### src/rtl/wdt_timeout_ctrl.sv
// Watchdog supervisor: sequences an external up-counter, raises a warning at a
// threshold and a fixed-length reset request at timeout; serviced by a two-key kick.
module wdt_timeout_ctrl #(
  parameter int unsigned RST_PULSE_LEN = 16,
  parameter logic [31:0] KICK_KEY1     = 32'hA5A5_A5A5,
  parameter logic [31:0] KICK_KEY2     = 32'h5A5A_5A5A
) (
  input  logic        clk_i,
  input  logic        rst_ni,
  input  logic        cfg_enable_i,
  input  logic [31:0] cfg_init_i,
  input  logic [31:0] cfg_warn_thr_i,
  input  logic [31:0] cfg_timeout_i,
  input  logic        kick_valid_i,
  input  logic [31:0] kick_data_i,
  output logic        kick_ready_o,
  input  logic [31:0] cnt_value_i,
  output logic        cnt_enable_o,
  output logic        cnt_clear_o,
  output logic [31:0] cnt_init_o,
  output logic        warn_irq_o,
  output logic        rst_req_o,
  output logic [1:0]  state_o
);

  localparam int unsigned PULSE_W = (RST_PULSE_LEN > 1) ? $clog2(RST_PULSE_LEN) : 1;
  localparam logic [PULSE_W-1:0] PULSE_LAST = PULSE_W'(RST_PULSE_LEN - 1);

  typedef enum logic [1:0] {
    IDLE = 2'd0,
    RUN  = 2'd1,
    WARN = 2'd2,
    BITE = 2'd3
  } state_e;

  state_e             state_q, state_d;
  logic               key_armed_q, key_armed_d;
  logic               kick_clr_q, kick_clr_d;
  logic [PULSE_W-1:0] pulse_cnt_q, pulse_cnt_d;

  logic active;
  logic cmp_en;
  logic timeout_hit;
  logic warn_hit;
  logic kick_fire;
  logic key_arm;
  logic good_kick;
  logic bad_kick;

  // Outputs decoded directly from the state registers
  assign active       = (state_q == RUN) || (state_q == WARN);
  assign kick_ready_o = active;
  assign cnt_enable_o = active;
  assign cnt_clear_o  = (state_q == IDLE) || (state_q == BITE) || kick_clr_q;
  assign warn_irq_o   = (state_q == WARN);
  assign rst_req_o    = (state_q == BITE);
  assign state_o      = state_q;
  assign cnt_init_o   = cfg_init_i;

  // The counter value is stale while a load is pending, so compares are masked
  assign cmp_en      = ~cnt_clear_o;
  assign timeout_hit = cmp_en && (cnt_value_i >= cfg_timeout_i);
  assign warn_hit    = cmp_en && (cnt_value_i >= cfg_warn_thr_i);

  assign kick_fire = kick_valid_i && kick_ready_o;
  assign key_arm   = kick_fire && !key_armed_q && (kick_data_i == KICK_KEY1);
  assign good_kick = kick_fire &&  key_armed_q && (kick_data_i == KICK_KEY2);
  assign bad_kick  = kick_fire &&  key_armed_q && (kick_data_i != KICK_KEY2);

  // Next-state: bite beats disable, disable beats kick, kick beats warn
  always_comb begin
    state_d     = state_q;
    key_armed_d = key_armed_q;
    kick_clr_d  = 1'b0;
    pulse_cnt_d = pulse_cnt_q;

    case (state_q)
      IDLE: begin
        key_armed_d = 1'b0;
        pulse_cnt_d = '0;
        if (cfg_enable_i) begin
          state_d = RUN;
        end
      end

      RUN, WARN: begin
        if (key_arm) begin
          key_armed_d = 1'b1;
        end
        if (good_kick || bad_kick) begin
          key_armed_d = 1'b0;
        end

        if (timeout_hit || bad_kick) begin
          state_d     = BITE;
          key_armed_d = 1'b0;
          pulse_cnt_d = '0;
        end else if (!cfg_enable_i) begin
          state_d     = IDLE;
          key_armed_d = 1'b0;
        end else if (good_kick) begin
          state_d    = RUN;
          kick_clr_d = 1'b1;
        end else if (warn_hit) begin
          state_d = WARN;
        end
      end

      BITE: begin
        key_armed_d = 1'b0;
        if (pulse_cnt_q == PULSE_LAST) begin
          state_d     = IDLE;
          pulse_cnt_d = '0;
        end else begin
          pulse_cnt_d = pulse_cnt_q + PULSE_W'(1);
        end
      end

      default: begin
        state_d     = IDLE;
        key_armed_d = 1'b0;
        pulse_cnt_d = '0;
      end
    endcase
  end

  always_ff @(posedge clk_i or negedge rst_ni) begin
    if (!rst_ni) begin
      state_q     <= IDLE;
      key_armed_q <= 1'b0;
      kick_clr_q  <= 1'b0;
      pulse_cnt_q <= '0;
    end else begin
      state_q     <= state_d;
      key_armed_q <= key_armed_d;
      kick_clr_q  <= kick_clr_d;
      pulse_cnt_q <= pulse_cnt_d;
    end
  end

endmodule
### config.mk
export PLATFORM = ihp-sg13g2
export DESIGN_NAME = wdt_timeout_ctrl
export DESIGN_NICKNAME = d
export VERILOG_FILES = /design/src/rtl/wdt_timeout_ctrl.sv
export SDC_FILE = /design/constraint.sdc
export NUM_CORES = 1
export LEC_CHECK = 0
export BUFFER_PORTS_ARGS = -buffer_cell sg13g2_buf_2
export CAP_MARGIN = 20
export CORE_AREA = 25 25 116 137
export CTS_CLUSTER_DIAMETER = 150
export DETAILED_ROUTE_END_ITERATION = 6
export DIE_AREA = 0 0 141 162
export PLACE_DENSITY = 0.79
export SYNTH_ARGS = -nofsm -noshare
export SYNTH_HDL_FRONTEND = slang
export SYNTH_SLANG_ARGS = --single-unit
### constraint.sdc
create_clock -name clk_i -period 1.13 [get_ports clk_i]
set_clock_uncertainty 0.05 [all_clocks]
set_input_delay 0.113 -clock clk_i [delete_from_list [all_inputs] [get_ports clk_i]]
set_output_delay 0.113 -clock clk_i [all_outputs]
set_load 0.005 [all_outputs]
# Word level (Yosys, flattened, before mapping)
# Cells that the tools add are included.
dict set report word_totals {
  regBits 8
  output_inout_bits 39
  mem_count 0
  wordCells 57
  mem_bits_ro 0
  input_bits 164
  ramBits 0
  latch_bits 0
}
dict set report classes {
  div 0
  n_lt_le_gt_ge 2
  n_mul 0
  n_mux 19
  shift 0
  bitwise_logic 1
  n_eq_ne 12
  addsub 1
  n_reduce_logical 18
}
# op count
set op_table {}
lappend op_table {{$ge 32x32->1} 2}
lappend op_table {{$eq 32x31->1 const B} 1}
lappend op_table {{$eq 32x32->1 const B} 1}
lappend op_table {{$ne 32x31->1 const B} 1}
lappend op_table {{$mux 2} 6}
lappend op_table {{$pmux 4 s3} 1}
lappend op_table {{$ne 5x5->1 const B} 2}
lappend op_table {{$logic_and 1x1->1} 8}
lappend op_table {{$mux 1} 8}
lappend op_table {{$mux 4} 2}
lappend op_table {{$pmux 2 s3} 1}
lappend op_table {{$logic_or 1x1->1} 5}
lappend op_table {{$add 4x1->4 const B} 1}
lappend op_table {{$eq 2x2->1 const B} 2}
lappend op_table {{$eq 4x4->1 const B} 1}
lappend op_table {{$ne 2x2->1 const B} 2}
lappend op_table {{$reduce_or 2->1} 2}
lappend op_table {{$reduce_and 3->1} 1}
lappend op_table {{$eq 2x1->1 const B} 1}
lappend op_table {{$logic_not 2->1} 1}
lappend op_table {{$ne 2x1->1 const B} 1}
lappend op_table {{$pmux 1 s2} 1}
lappend op_table {{$logic_not 1->1} 1}
lappend op_table {{$not 1->1} 1}

# Logic depth before layout (Yosys ltp)
# Gate-level depths: netlist (run 1).
dict set report depth {
  depth_word 10
  ltp_mapped 9
  ltp_nobuf 9
}

# Worst setup path after synthesis (run 1)
# Ideal clock, no wire load.
dict set report synth_path {
  path_type {input-to-reg}
  startpoint {input cfg_warn_thr_i[15]}
  endpoint {register state_q[0] (netlist: state_o[0])}
  arrival_time_ps 1067
  path_buffers 0
  cell_stages 9
  setup_slack_ps -119
  cell_sequence {nand2b_1 -> nand4_1 -> nor4_2 -> nand4_1 -> a21oi_1 -> nor4_1 -> o21ai_1 -> and3_1 -> a221oi_1}
}
dict set report synth_between {
  elab_chain_len 4
}
# element line_no
set synth_lines {}
lappend synth_lines {{start: declaration} 12} ;# input logic [31:0] cfg_warn_thr_i,
lappend synth_lines {{$ge 32x32->1} 63} ;# assign warn_hit = cmp_en && (cnt_value_i >= cfg_warn_thr_i);
lappend synth_lines {{$logic_and 1x1->1} 63}
lappend synth_lines {{$ne 5x5->1 (no line)} -}
lappend synth_lines {{$reduce_and 3->1 (no line)} -}
lappend synth_lines {{end signal: assignment} 134} ;# state_q <= state_d;
lappend synth_lines {{end: declaration} 36} ;# state_e state_q, state_d;
# Every way passes these cells.
# A chain may end at the register's enable or synchronous reset.

# Worst setup path after layout (run 1)
dict set report layout_path {
  startpoint {input cfg_timeout_i[21]}
  endpoint {register state_q[0] (netlist: state_o[0])}
}
dict set report layout_between {
  elab_chain_len 5
  word_cells_on_any_way 7
  classes_between {order compare (1); eq/ne (1); mux (2); reduce/logical (3)}
}
# element line_no
set layout_lines {}
lappend layout_lines {{start: declaration} 13} ;# input logic [31:0] cfg_timeout_i,
lappend layout_lines {{$ge 32x32->1 (*)} 62} ;# assign timeout_hit = cmp_en && (cnt_value_i >= cfg_timeout_i);
lappend layout_lines {{$logic_and 1x1->1 (*)} 62}
lappend layout_lines {{$logic_or 1x1->1 (*)} 94} ;# if (timeout_hit || bad_kick) begin
lappend layout_lines {{$ne 5x5->1 (no line) or $mux 2 (tied branches)} -}
lappend layout_lines {{$reduce_and 3->1 (no line) or $pmux 2 s3 (tied branches)} -}
# Every way passes the cells marked *; elsewhere a longest branch is shown, timed or not.

==> results of run 1 <==
[metal layers]
metal   wire [um]  part of all wire (%)  global-route usage, %  vias to the layer above
Metal1          -                     -                      -                     1721
Metal2       7320                    53                   19.4                     1421
Metal3       6250                    45                   12.2                       88
Metal4        354                   2.5                  0.142                        0
Metal5          0                     0                      0                        -
[cells in the mapped netlist (5+ instances only)]
cell	count
sg13g2_inv_1	40
sg13g2_nand2b_1	40
sg13g2_buf_1	33
sg13g2_o21ai_1	31
sg13g2_nand2_1	23
sg13g2_a221oi_1	21
sg13g2_nor2b_1	21
sg13g2_nand4_1	19
sg13g2_nor2_1	18
sg13g2_a21oi_1	17
sg13g2_nand3_1	14
sg13g2_nor4_1	13
sg13g2_xor2_1	11
sg13g2_dfrbpq_1	8
sg13g2_xnor2_1	8
sg13g2_a22oi_1	7
sg13g2_nor3_1	5
[state kept, by name, indices dropped and copies added, names as in the netlist]
signal and flops:
state_o 2, pulse_cnt_q 4, kick_clr_q 1, key_armed_q 1
[worst reg2reg max path: stages (launching register included)]
cell and delay, ns:
sg13g2_dfrbpq_1 0.19, sg13g2_xor2_1 0.14, sg13g2_nand3_1 0.13, sg13g2_inv_1 0.07, sg13g2_nand3_1 0.14, sg13g2_and2_1 0.11
sg13g2_a21o_1 0.12, sg13g2_a221oi_1 0.10
[report_power, final]
part           total [W]  switching (W)  internal [W]
Combinational    0.00124       0.000612      0.000627
Sequential      0.000526      0.0000323      0.000494
Clock           0.000159      0.0000615     0.0000969
[cell type report]
class / instances / area share (%)
multi-input cells: 273 / 47.1
inverters: 41 / 4.19
repair buffers: 272 / 41.5
flip-flops and latches: 8 / 6.46
clock buffers: 3 / 0.718
[through the flow]
step / TNS, ns / hold slack (ns) / cell area [um2] / cells
floorplan: -0.630 / 0.160 / 3670 / 355
global placement: -2.58 / 0.176 / 5640 / 590
detailed placement: -3.00 / 0.176 / 5640 / 590
CTS: -1.51 / 0.0995 / 5790 / 597
global route: -2.36 / 0.107 / 6060 / 597
finish: -1.62 / 0.0972 / 6060 / 597
[final timing paths]
path / start / to / slack (ns) / cells past startpoint
setup / recovery: cfg_timeout_i[21] / state_o[0]$_DFFE_PN0P_ / -0.24 / 10
hold / removal: cfg_enable_i / key_armed_q$_DFFE_PN0P_ / 0.1 / 3
setup reg to reg: state_o[0]$_DFFE_PN0P_ / state_o[0]$_DFFE_PN0P_ / -0.07 / 7
hold reg to reg: pulse_cnt_q[1]$_DFFE_PN0P_ / pulse_cnt_q[1]$_DFFE_PN0P_ / 0.28 / 2
max in group asynchronous: rst_ni / pulse_cnt_q[3]$_DFFE_PN0P_ / 0.85 / 1
min in group asynchronous: rst_ni / state_o[0]$_DFFE_PN0P_ / 0.16 / 1
[kinds of logic after synthesis]
group | count (synthesis) | share of synthesized area (%)
and+or+nand+nor | 171 | 44.1
DFF | 8 | 10.7
AOI/OAI and AO/OA | 83 | 24.9
xor gates and xnor gates | 19 | 7.55
buffers and inverters | 74 | 12.7
[repair_timing]
action | CTS | global route
setup buffers | 5 | 1
cloned | 0 | 0
pin swaps | 21 | 22
setup endpoints to repair | 8 | 8
gates resized for setup | 8 | 29
==> impl_table.tex, run 1 <==
\begin{tabular}{lr}
\hline
Metric & Value \\
\hline
\multicolumn{2}{l}{\textbf{Yosys}} \\
YS warnings & 1 \\
Area leader, netlist & sg13g2\_dfrbpq\_1 \\
FF+latch count, synth & 8 \\
Cell types occupying the most area after synthesis & sg13g2\_dfrbpq\_1 (11\%), sg13g2\_nand2b\_1 (9.9\%), sg13g2\_a221oi\_1 (8.3\%) \\
Synthesized net count & a little over 500 \\
Seq/Total Area, Yosys & around 11\% \\
Number of distinct library cell variants in the gate-level netlist after synthesis & 28 \\
Area share of the largest cell type after synthesis & 10.7\% \\
Synth Area per Inst & 10.3 um2 \\
Syn Inst Count & between 300 and 400 \\
Post-synth design cell area & approximately 3700 um2 \\
Top FF cell, synth & sg13g2\_dfrbpq\_1 \\
\multicolumn{2}{l}{\textbf{Job}} \\
Max-capacitance violation count & 0 \\
\multicolumn{2}{l}{\textbf{STA}} \\
Share of the clock period used by the worst path after layout & 121\% \\
Worst rel slew slack & roughly nine tenths \\
Final critical path time including I/O delays and setup & 1.37 ns \\
Number of slew-limit violations in the final report & 0 \\
RSZ-0062 raised after global routing & true \\
Pins over their fanout limit & 0 \\
Final count of hold timing violations & 0 \\
Final setup violating endpoints & 8 \\
Setup slack after layout & -0.242 ns \\
Max Freq & approximately 0.73 GHz \\
Slew of the pin with the lowest slew margin & approximately 0.26 ns \\
\multicolumn{2}{l}{\textbf{Min path}} \\
Min-Delay Path Class & in2reg \\
\multicolumn{2}{l}{\textbf{Global route}} \\
Total grt overflow & 0 \\
Via count of the first global-routing pass & between 3000 and 4000 \\
Antenna violations before repair & 0 \\
Largest net degree at the start of global routing & 9 \\
Global-route total usage across every layer & under 10\% \\
First-pass GRT wire length & between 20 and 25 mm \\
\multicolumn{2}{l}{\textbf{Clock tree}} \\
CTS tree & built \\
Insertion delay of the later-clocked pin in the worst-skew pair & around 0.16 ns \\
Hold bufs inserted after CTS & 0 \\
Clock Sink Count & 8 \\
Number of buffers inserted during clock tree synthesis & 3 \\
Clock root buffer master & sg13g2\_buf\_4 \\
Clock slew at the register clock pins of the worst setup and hold paths & about 0.040 ns \\
Buffer depth of the longest clock path & 2 \\
H-Tree Level Count & 1 \\
\multicolumn{2}{l}{\textbf{Routing}} \\
First drt pass iteration count & 4 \\
Per-cell routed wire length & around 23 um \\
Antenna violation net count after detailed routing & 0 \\
Post-route DRC & 0 \\
Via-per-instance ratio & about 5.4 \\
Final wirelength & approximately 14 mm \\
Overall via count from detail\_route & 3230 \\
Number of DRC markers after the initial detailed-route iteration & between 200 and 250 \\
\multicolumn{2}{l}{\textbf{Layout}} \\
Core utilization of the finished layout & about three fifths \\
Combined area of the multi-input logic cells & about 2900 um2 \\
Number of antenna repair diodes & 0 \\
Fraction of layout instances using a drive strength above 1 & between 20\% and 30\% \\
Number of nets in the final layout & approximately 760 \\
Most frequent standard cell in the layout excluding fill and tap cells & sg13g2\_buf\_2 \\
Combined flip-flop and latch cell area & a little under 400 um2 \\
Commonest cells after routing, fill and taps aside & sg13g2\_buf\_2 (131), sg13g2\_buf\_1 (127), sg13g2\_nand2b\_1 (38) \\
Syn-to-layout area delta & 66.0\% \\
Filler Cell Count & 587 \\
\multicolumn{2}{l}{\textbf{Worst setup path}} \\
Buffering stage count on the worst path with inverters included & 1 \\
Startpoint class of the critical path & primary input \\
Slowest cell on the critical path & sg13g2\_nor4\_2 \\
CP endpoint kind & flop \\
Crit-path max FO & 2 \\
Biggest cell delay along the critical path & around 0.2 ns \\
Worst Setup Path Type & in2reg \\
Crit-path leading delay family & simple AND/OR/NAND/NOR gates \\
Ordered cell list for the critical path & buf\_16, nor2b\_2, a221oi\_1, nand4\_1, nor4\_2, nand3b\_1, nand4\_1, and2\_2, nor2\_2, a221oi\_1 \\
Worst endpoint data arrival time & between 1 and 1.5 ns \\
Required time at the worst-slack endpoint & 1.10 ns \\
\multicolumn{2}{l}{\textbf{Status}} \\
Failing checks & setup timing \\
Outcome & finished, violations left \\
\multicolumn{2}{l}{\textbf{Floorplanning}} \\
Die area & 22800 um2 \\
Initial standard-cell utilization of the core & 36.9\% \\
Die boundary width & around 140 um \\
Rows & 29 \\
I/O Pins & roughly 200 \\
N\_taps & 0 \\
Core Footprint & roughly 9900 um2 \\
Height of the die & 162 um \\
\multicolumn{2}{l}{\textbf{Power and ir drop}} \\
P\_leak & around 280 nW \\
Pwr Density & around 320 nW/um2 \\
VDD IR-drop max & roughly 4.2 mV \\
Overall power after layout & 0.00192 W \\
\multicolumn{2}{l}{\textbf{Place}} \\
Post-placement worst setup slack & -0.409 ns \\
Post-DP HPWL & 12.6 mm \\
Routability Congestion & 0.640 \\
Number of input and output port buffers inserted & approximately 140 \\
\hline
\end{tabular}
No activity file was read; power rests on OpenSTA's default activity.
==> run 2, diff against run 1 <==
clock period = 1.2 ns   (was 1.13 ns; I/O delays follow)
==> impl_table.tex, run 2 (synthesis gave the netlist of run 1 again) <==
\begin{tabular}{lr}
\hline
Metric & Value \\
\hline
\multicolumn{2}{l}{\textbf{Status}} \\
Outcome & finished, violations left (unchanged) \\
Failing checks & setup timing (unchanged) \\
\multicolumn{2}{l}{\textbf{Place}} \\
Routability Congestion & 0.622 (was 0.640) \\
Cell Area, Placed & 5700 um2 (was 5640 um2) \\
Number of input and output port buffers inserted & 138 (unchanged) \\
Post-placement worst setup slack & -0.355 ns (was -0.409 ns) \\
Post-DP HPWL & 12.6 mm (about the same) \\
\multicolumn{2}{l}{\textbf{Clock tree}} \\
H-Tree Level Count & 1 (unchanged) \\
Clock Sink Count & 8 (unchanged) \\
CTS tree & built (unchanged) \\
Clock slew at the register clock pins of the worst setup and hold paths & 0.03 ns (was 0.04 ns) \\
Buffer depth of the longest clock path & 2 (unchanged) \\
Number of buffers inserted during clock tree synthesis & 3 (unchanged) \\
Insertion delay of the later-clocked pin in the worst-skew pair & 0.16 ns (about the same) \\
Clock root buffer master & sg13g2\_buf\_4 (unchanged) \\
\multicolumn{2}{l}{\textbf{Layout}} \\
Combined area of the multi-input logic cells & 2810 um2 (was 2860 um2) \\
Commonest cells after routing, fill and taps aside & sg13g2\_buf\_1 (140), sg13g2\_buf\_2 (134), sg13g2\_nand2b\_1 (39) (was sg13g2\_buf\_2 (131), sg13g2\_buf\_1 (127), sg13g2\_nand2b\_1 (38)) \\
Combined flip-flop and latch cell area & 392 um2 (unchanged) \\
Number of antenna repair diodes & 0 (unchanged) \\
Top register by number of flip-flops & pulse\_cnt\_q (unchanged) \\
Syn-to-layout area delta & 62.0\% (was 66.0\%) \\
Filler Cell Count & 591 (was 587) \\
Most frequent standard cell in the layout excluding fill and tap cells & sg13g2\_buf\_1 (was sg13g2\_buf\_2) \\
Fraction of layout instances using a drive strength above 1 & 26.2\% (was 29.0\%) \\
Max FFs per register & 4 (unchanged) \\
Number of nets in the final layout & 772 (was 763) \\
Area of all placed cells without fillers & 5920 um2 (was 6060 um2) \\
Core utilization of the finished layout & 59.8\% (was 61.3\%) \\
\multicolumn{2}{l}{\textbf{Worst setup path}} \\
Worst endpoint data arrival time & 1.31 ns (was 1.34 ns) \\
Depth of the worst register-to-register path & 7 (unchanged) \\
Reg-to-reg critical path endpoint & state\_o[0]\$\_DFFE\_PN0P\_ (unchanged) \\
Required time at the worst-slack endpoint & 1.17 ns (was 1.10 ns) \\
Worst Setup Path Type & in2reg (unchanged) \\
CP startpoint & cnt\_value\_i[0] (was cfg\_timeout\_i[21]) \\
Worst setup path endpoint & pulse\_cnt\_q[0]\$\_DFFE\_PN0P\_ (was state\_o[0]\$\_DFFE\_PN0P\_) \\
Startpoint class of the critical path & primary input (unchanged) \\
Crit-path max FO & 4 (was 2) \\
Reg-to-reg startpoint & state\_o[0]\$\_DFFE\_PN0P\_ (unchanged) \\
CP endpoint kind & flop (unchanged) \\
FF-to-FF setup slack & 0 ns (was -0.07 ns) \\
\multicolumn{2}{l}{\textbf{Global route}} \\
Metal3 Usage GRT & 12.1\% (was 12.2\%) \\
Metal2 track demand over resource in global routing & 19.7\% (was 19.4\%) \\
First-pass GRT wire length & 20.0 mm (was 20.1 mm) \\
Via count of the first global-routing pass & 3102 (was 3082) \\
Total grt overflow & 0 (unchanged) \\
Layer carrying the most global-route usage & Metal2 (unchanged) \\
Largest net degree at the start of global routing & 9 (unchanged) \\
Global Route Metal4 Usage & 0.244\% (was 0.142\%) \\
Antenna violations before repair & 0 (unchanged) \\
Global-route total usage across every layer & 7.79\% (was 7.75\%) \\
\multicolumn{2}{l}{\textbf{Routing}} \\
Post-route DRC & 0 (unchanged) \\
Via-per-instance ratio & 5.32 (was 5.41) \\
Antenna violation net count after detailed routing & 0 (unchanged) \\
Number of DRC markers after the initial detailed-route iteration & 264 (was 212) \\
Final wirelength & 13.7 mm (was 13.9 mm) \\
Per-cell routed wire length & 22.7 um (was 23.3 um) \\
First drt pass iteration count & 4 (unchanged) \\
Overall via count from detail\_route & 3226 (was 3230) \\
\multicolumn{2}{l}{\textbf{Floorplanning}} \\
Die boundary width & 141 um (unchanged) \\
N\_taps & 0 (unchanged) \\
Initial standard-cell utilization of the core & 36.9\% (unchanged) \\
I/O Pins & 203 (unchanged) \\
Height of the die & 162 um (unchanged) \\
Rows & 29 (unchanged) \\
Die area & 22800 um2 (unchanged) \\
Core Footprint & 9890 um2 (unchanged) \\
\multicolumn{2}{l}{\textbf{Min path}} \\
Min-Delay Path Class & in2reg (unchanged) \\
\multicolumn{2}{l}{\textbf{STA}} \\
Final critical path time including I/O delays and setup & 1.34 ns \\
Final setup violating endpoints & 8 (unchanged) \\
Worst rel slew slack & 89.5\% (about the same) \\
Final count of hold timing violations & 0 (unchanged) \\
Max Freq & 0.746 GHz \\
Share of the clock period used by the worst path after layout & 112\% \\
Pins over their fanout limit & 0 (unchanged) \\
RSZ-0062 raised after global routing & true (unchanged) \\
Number of slew-limit violations in the final report & 0 (unchanged) \\
Slew of the pin with the lowest slew margin & 0.263 ns (was 0.262 ns) \\
Setup slack after layout & -0.141 ns (was -0.242 ns) \\
\multicolumn{2}{l}{\textbf{Power and ir drop}} \\
Share of power burned in the clock network & 8.3\% (was 8.2\%) \\
Pwr Density & 300 nW/um2 (was 317 nW/um2) \\
P\_leak & 282 nW (was 277 nW) \\
Fraction of power spent switching nets & 36.9\% (was 36.7\%) \\
Internal cell power & 0.00112 W (was 0.00122 W) \\
Overall power after layout & 0.00178 W (was 0.00192 W) \\
VDD IR-drop max & 4.73 mV (was 4.24 mV) \\
Sequential cell fraction of total power & 27.8\% (was 27.4\%) \\
Switching power of the nets & 0.000655 W (was 0.000705 W) \\
Combinational Power Share & 63.9\% (was 64.4\%) \\
\multicolumn{2}{l}{\textbf{Job}} \\
Max-capacitance violation count & 0 (unchanged) \\
\hline
\end{tabular}
==> run 2: power groups by stage <==
stage	Combinational, W	Sequential, W	Clock, W
floorplan	0.000518	0.000512	0
CTS	0.00112	0.000495	0.000151
finish	0.00114	0.000494	0.000148
detailed placement	0.00110	0.000499	0
global placement	0.00106	0.000496	0
global route	0.00127	0.000500	0.000164
==> run 2: worst min-delay path by stage <==
stage	start	slack, ns	to	cells past startpoint
floorplan	rst_ni	0.17	key_armed_q$_DFFE_PN0P_	0
global placement	cfg_init_i[21]	0.19	cnt_init_o[21]	0
detailed placement	cfg_init_i[21]	0.19	cnt_init_o[21]	0
CTS	cfg_enable_i	0.11	key_armed_q$_DFFE_PN0P_	3
global route	cfg_enable_i	0.12	state_o[1]$_DFFE_PN0P_	3
finish	cfg_enable_i	0.12	key_armed_q$_DFFE_PN0P_	3
==> run 2: area by class of cell <==
| cell class | count | area share, % |
|---|---|---|
| inverter | 41 | 4.08 |
| sequential | 8 | 6.62 |
| multi-input combinational | 273 | 47.5 |
| clock buffer | 3 | 0.736 |
| timing repair buffer | 281 | 41.1 |
==> run 2: worst max-delay path: stages <==
cell and delay (ns):
sg13g2_buf_16 0.06, sg13g2_nand2b_2 0.11, sg13g2_o21ai_1 0.12, sg13g2_o21ai_1 0.10
sg13g2_a221oi_1 0.17, sg13g2_nand3b_1 0.13, sg13g2_and3_1 0.14, sg13g2_o21ai_1 0.08
sg13g2_a21o_2 0.17, sg13g2_o21ai_1 0.12
==> run 2: timing repair <==
action / in CTS / in global routing
setup buffers: 4 / 2
gates cloned: 0 / 0
gates resized for setup: 9 / 5
pin swaps: 8 / 6
hold buffers: 0 / 0
endpoints found under the setup margin: 8 / 8
==> run 2: metal layers <==
| layer | vias up | routed length [um] | part of all wire (%) |
|---|---|---|---|
| Metal5 | - | 26 | 0.19 |
| Metal3 | 116 | 6260 | 46 |
| Metal4 | 5 | 581 | 4.2 |
| Metal1 | 1739 | - | - |
| Metal2 | 1366 | 6860 | 50 |
==> run 2: through the flow <==
stage | TNS (ns) | hold WS (ns) | std cells
floorplan | -0.254 | 0.167 | 355
global placement | -1.85 | 0.190 | 599
detailed placement | -2.45 | 0.190 | 599
CTS | -0.849 | 0.111 | 605
global route | -1.90 | 0.124 | 606
finish | -0.913 | 0.117 | 606
==> run 3, diff against run 2 <==
ABC_AREA = 1   (was default)
CORE_AREA = 25 25 115 136   (was 25 25 116 137)
DIE_AREA = 0 0 140 161   (was 0 0 141 162)
==> impl_table.tex, run 3 <==
\begin{tabular}{lr}
\hline
Metric & Value \\
\hline
\multicolumn{2}{l}{\textbf{STA}} \\
Slew of the pin with the lowest slew margin & 0.194 ns (was 0.263 ns) \\
Final setup violating endpoints & 7 (was 8) \\
Final critical path time including I/O delays and setup & 1.30 ns (was 1.34 ns) \\
Post-Route Hold Slack & 0.166 ns (was 0.117 ns) \\
Max Freq & 0.769 GHz (was 0.746 GHz) \\
Worst rel slew slack & 92.3\% (was 89.5\%) \\
RSZ-0062 raised after global routing & true (unchanged) \\
Share of the clock period used by the worst path after layout & 108\% (was 112\%) \\
Final count of hold timing violations & 0 (unchanged) \\
Setup slack after layout & -0.101 ns (was -0.141 ns) \\
Number of slew-limit violations in the final report & 0 (unchanged) \\
Pins over their fanout limit & 0 (unchanged) \\
\multicolumn{2}{l}{\textbf{Yosys}} \\
Seq/Total Area, Yosys & 10.9\% (was 10.7\%) \\
Synthesized net count & 557 (was 519) \\
Area share of the largest cell type after synthesis & 11.1\% (was 10.7\%) \\
Number of distinct library cell variants in the gate-level netlist after synthesis & 28 (unchanged) \\
Most frequent cell after synthesis & sg13g2\_inv\_1 \\
Cell types occupying the most area after synthesis & sg13g2\_inv\_1 (11\%), sg13g2\_dfrbpq\_1 (11\%), sg13g2\_nand2\_1 (10\%) (was sg13g2\_dfrbpq\_1 (11\%), sg13g2\_nand2b\_1 (9.9\%), sg13g2\_a221oi\_1 (8.3\%)) \\
YS warnings & 1 (unchanged) \\
Top FF cell, synth & sg13g2\_dfrbpq\_1 (unchanged) \\
Post-synth design cell area & 3590 um2 (was 3650 um2) \\
Syn Inst Count & 393 (was 355) \\
Area leader, netlist & sg13g2\_inv\_1 (was sg13g2\_dfrbpq\_1) \\
FF+latch count, synth & 8 (unchanged) \\
Synth Area per Inst & 9.14 um2 (was 10.3 um2) \\
Most common library cells after synthesis & sg13g2\_inv\_1 (73), sg13g2\_nand2\_1 (50), sg13g2\_nor2\_1 (42) (was sg13g2\_inv\_1 (40), sg13g2\_nand2b\_1 (40), sg13g2\_buf\_1 (33)) \\
\multicolumn{2}{l}{\textbf{Floorplanning}} \\
Height of the die & 161 um (was 162 um) \\
N\_taps & 0 (unchanged) \\
Die area & 22500 um2 (was 22800 um2) \\
Core Footprint & 9450 um2 (was 9890 um2) \\
Initial standard-cell utilization of the core & 38.0\% (was 36.9\%) \\
Rows & 28 (was 29) \\
I/O Pins & 203 (unchanged) \\
Die boundary width & 140 um (was 141 um) \\
\multicolumn{2}{l}{\textbf{Global route}} \\
Largest net degree at the start of global routing & 9 (unchanged) \\
Total grt overflow & 0 (unchanged) \\
Global-route total usage across every layer & 7.04\% (was 7.79\%) \\
Via count of the first global-routing pass & 2917 (was 3102) \\
First-pass GRT wire length & 18.3 mm (was 20.0 mm) \\
Antenna violations before repair & 0 (unchanged) \\
\multicolumn{2}{l}{\textbf{Worst setup path}} \\
Required time at the worst-slack endpoint & 1.20 ns (was 1.17 ns) \\
Startpoint class of the critical path & primary input (unchanged) \\
Worst Setup Path Type & in2reg (unchanged) \\
Worst endpoint data arrival time & 1.30 ns (was 1.31 ns) \\
Crit-path max FO & 3 (was 4) \\
CP endpoint kind & flop (unchanged) \\
\multicolumn{2}{l}{\textbf{Routing}} \\
First drt pass iteration count & 4 (unchanged) \\
Wire length on Metal2 & 7.64 mm (was 6.86 mm) \\
Final wirelength & 13.5 mm (was 13.7 mm) \\
Overall via count from detail\_route & 3111 (was 3226) \\
Metal4 wire length & 491 um (was 581 um) \\
Highest Signal Layer & Metal4 (was Metal5) \\
Antenna violation net count after detailed routing & 0 (unchanged) \\
Via-per-instance ratio & 5.19 (was 5.32) \\
Per-cell routed wire length & 22.5 um (was 22.7 um) \\
Number of DRC markers after the initial detailed-route iteration & 197 (was 264) \\
Metal3 routed wirelength & 5.35 mm (was 6.26 mm) \\
Post-route DRC & 0 (unchanged) \\
\multicolumn{2}{l}{\textbf{Layout}} \\
Final Instance Count excl. Fillers & 599 (was 606) \\
Fraction of layout instances using a drive strength above 1 & 34.7\% (was 26.2\%) \\
Syn-to-layout area delta & 63.9\% (was 62.0\%) \\
Filler Cell Count & 535 (was 591) \\
Number of nets in the final layout & 765 (was 772) \\
Number of antenna repair diodes & 0 (unchanged) \\
Top register by number of flip-flops & pulse\_cnt\_q (unchanged) \\
Most frequent standard cell in the layout excluding fill and tap cells & sg13g2\_buf\_2 (was sg13g2\_buf\_1) \\
Max FFs per register & 4 (unchanged) \\
Core utilization of the finished layout & 62.3\% (was 59.8\%) \\
Commonest cells after routing, fill and taps aside & sg13g2\_buf\_2 (124), sg13g2\_buf\_1 (97), sg13g2\_inv\_1 (68) (was sg13g2\_buf\_1 (140), sg13g2\_buf\_2 (134), sg13g2\_nand2b\_1 (39)) \\
\multicolumn{2}{l}{\textbf{Min path}} \\
Min-Delay Path Class & in2async (was in2reg) \\
\multicolumn{2}{l}{\textbf{Clock tree}} \\
H-Tree Level Count & 1 (unchanged) \\
Clock Sink Count & 8 (unchanged) \\
Clock root buffer master & sg13g2\_buf\_4 (unchanged) \\
CTS tree & built (unchanged) \\
Clock slew at the register clock pins of the worst setup and hold paths & 0.03 ns (about the same) \\
Number of buffers inserted during clock tree synthesis & 3 (unchanged) \\
Insertion delay of the later-clocked pin in the worst-skew pair & 0.16 ns (about the same) \\
Buffer depth of the longest clock path & 2 (unchanged) \\
\multicolumn{2}{l}{\textbf{Power and ir drop}} \\
VDD IR-drop max & 3.79 mV (was 4.73 mV) \\
P\_leak & 266 nW (was 282 nW) \\
Pwr Density & 304 nW/um2 (was 300 nW/um2) \\
\multicolumn{2}{l}{\textbf{Place}} \\
Post-placement worst setup slack & -0.252 ns (was -0.355 ns) \\
Number of placed cells counting well taps & 580 (was 599) \\
Number of input and output port buffers inserted & 138 (unchanged) \\
Post-DP HPWL & 10.9 mm (was 12.6 mm) \\
Routability Congestion & 0.597 (was 0.622) \\
\multicolumn{2}{l}{\textbf{Job}} \\
Max-capacitance violation count & 0 (unchanged) \\
\multicolumn{2}{l}{\textbf{Status}} \\
Outcome & finished, violations left (unchanged) \\
Failing checks & setup timing (unchanged) \\
\hline
\end{tabular}
## run 3: changes by cell type in the layout (fill, tap and decap cells not counted), sizes merged, moves of 5 or more
cell / delta
nand2b: -11
buf: -45
inv: +40
xnor2: -6
a22oi: +16
nand2: +44
nor2: +24
a221oi: -20
xor2: -9
o21ai: -15
nor3: +5
nor2b: -9
nand4: -6
## run 3: area by class of cell
class | count | area, um2 | share of cell area (%)
Multi-Input combinational cell | 271 | 2650 | 44.9
Inverter | 81 | 515 | 8.75
Timing Repair Buffer | 236 | 2290 | 38.9
Clock buffer | 3 | 43.5 | 0.740
Sequential cell | 8 | 392 | 6.66
## run 3: path summary, 6_finish.rpt
path                                                 start                    endpoint  slack, ns  cells after the start
max in group asynchronous                           rst_ni        kick_clr_q$_DFF_PN0_       0.91                      1
worst min register to register  pulse_cnt_q[0]$_DFFE_PN0P_  pulse_cnt_q[0]$_DFFE_PN0P_       0.25                      1
min in group clk_i                            cfg_enable_i        kick_clr_q$_DFF_PN0_       0.18                      4
worst min-delay path                                rst_ni  pulse_cnt_q[1]$_DFFE_PN0P_       0.17                      1
worst max-delay path                       cnt_value_i[21]      state_o[0]$_DFFE_PN0P_      -0.10                     18
worst max register to register      state_o[1]$_DFFE_PN0P_      state_o[0]$_DFFE_PN0P_      -0.03                     11
## run 3: routing by layer
metal,global-route usage (%),up-vias
Metal4,0.0204,0
Metal3,10.7,108
Metal5,0,-
Metal1,-,1658
Metal2,18.3,1345
## run 3: where the power goes
part / total (W) / switching [W] / internal [W]
clock: 0.000147 / 0.0000558 / 0.0000912
sequential: 0.000480 / 0.0000234 / 0.000456
combinational: 0.00117 / 0.000598 / 0.000568
total: 0.00179 / 0.000677 / 0.00112
## run 3: repair_timing
item / in CTS / in global routing
hold buffers: 0 / 0
setup buffers: 3 / 13
setup endpoints to repair: 6 / 8
pin swaps: 10 / 22
resized for setup: 22 / 45
## run 3: worst max-delay path: stages
cell and delay, ns:
sg13g2_buf_16 0.05, sg13g2_inv_8 0.02, sg13g2_nand2_2 0.03, sg13g2_inv_2 0.03
sg13g2_nor3_2 0.11, sg13g2_nand2_2 0.07, sg13g2_nor3_2 0.13, sg13g2_nand4_1 0.19
sg13g2_nor3_2 0.13, sg13g2_nor4_2 0.07, sg13g2_nand2_2 0.04, sg13g2_nand2_2 0.05
sg13g2_nand2_2 0.03, sg13g2_nand2_2 0.04, sg13g2_nand2_2 0.04, sg13g2_nand2_2 0.06
sg13g2_nand2_2 0.04, sg13g2_nand2_2 0.04
## run 3: stage by stage
step           setup TNS (ns)  cell area, um2  total power [W]
2_1_floorplan               0            3590          0.00102
3_3_place_gp            -1.20            5200          0.00145
3_5_place_dp            -1.49            5200          0.00149
4_1_cts                -0.124            5460          0.00167
5_1_grt                 -1.32            5890          0.00194
6_report               -0.544            5890          0.00179
## run 3: cells by family (layout without fill, tap and decap cells)
| kind of cell | Yosys count | after routing | share of synthesized area (%) |
|---|---|---|---|
| buf+inv | 114 | 320 | 19.3 |
| compound gates | 59 | 59 | 16.6 |
| simple gates | 208 | 208 | 51.5 |
| xor+xnor | 4 | 4 | 1.62 |
| flops | 8 | 8 | 10.9 |
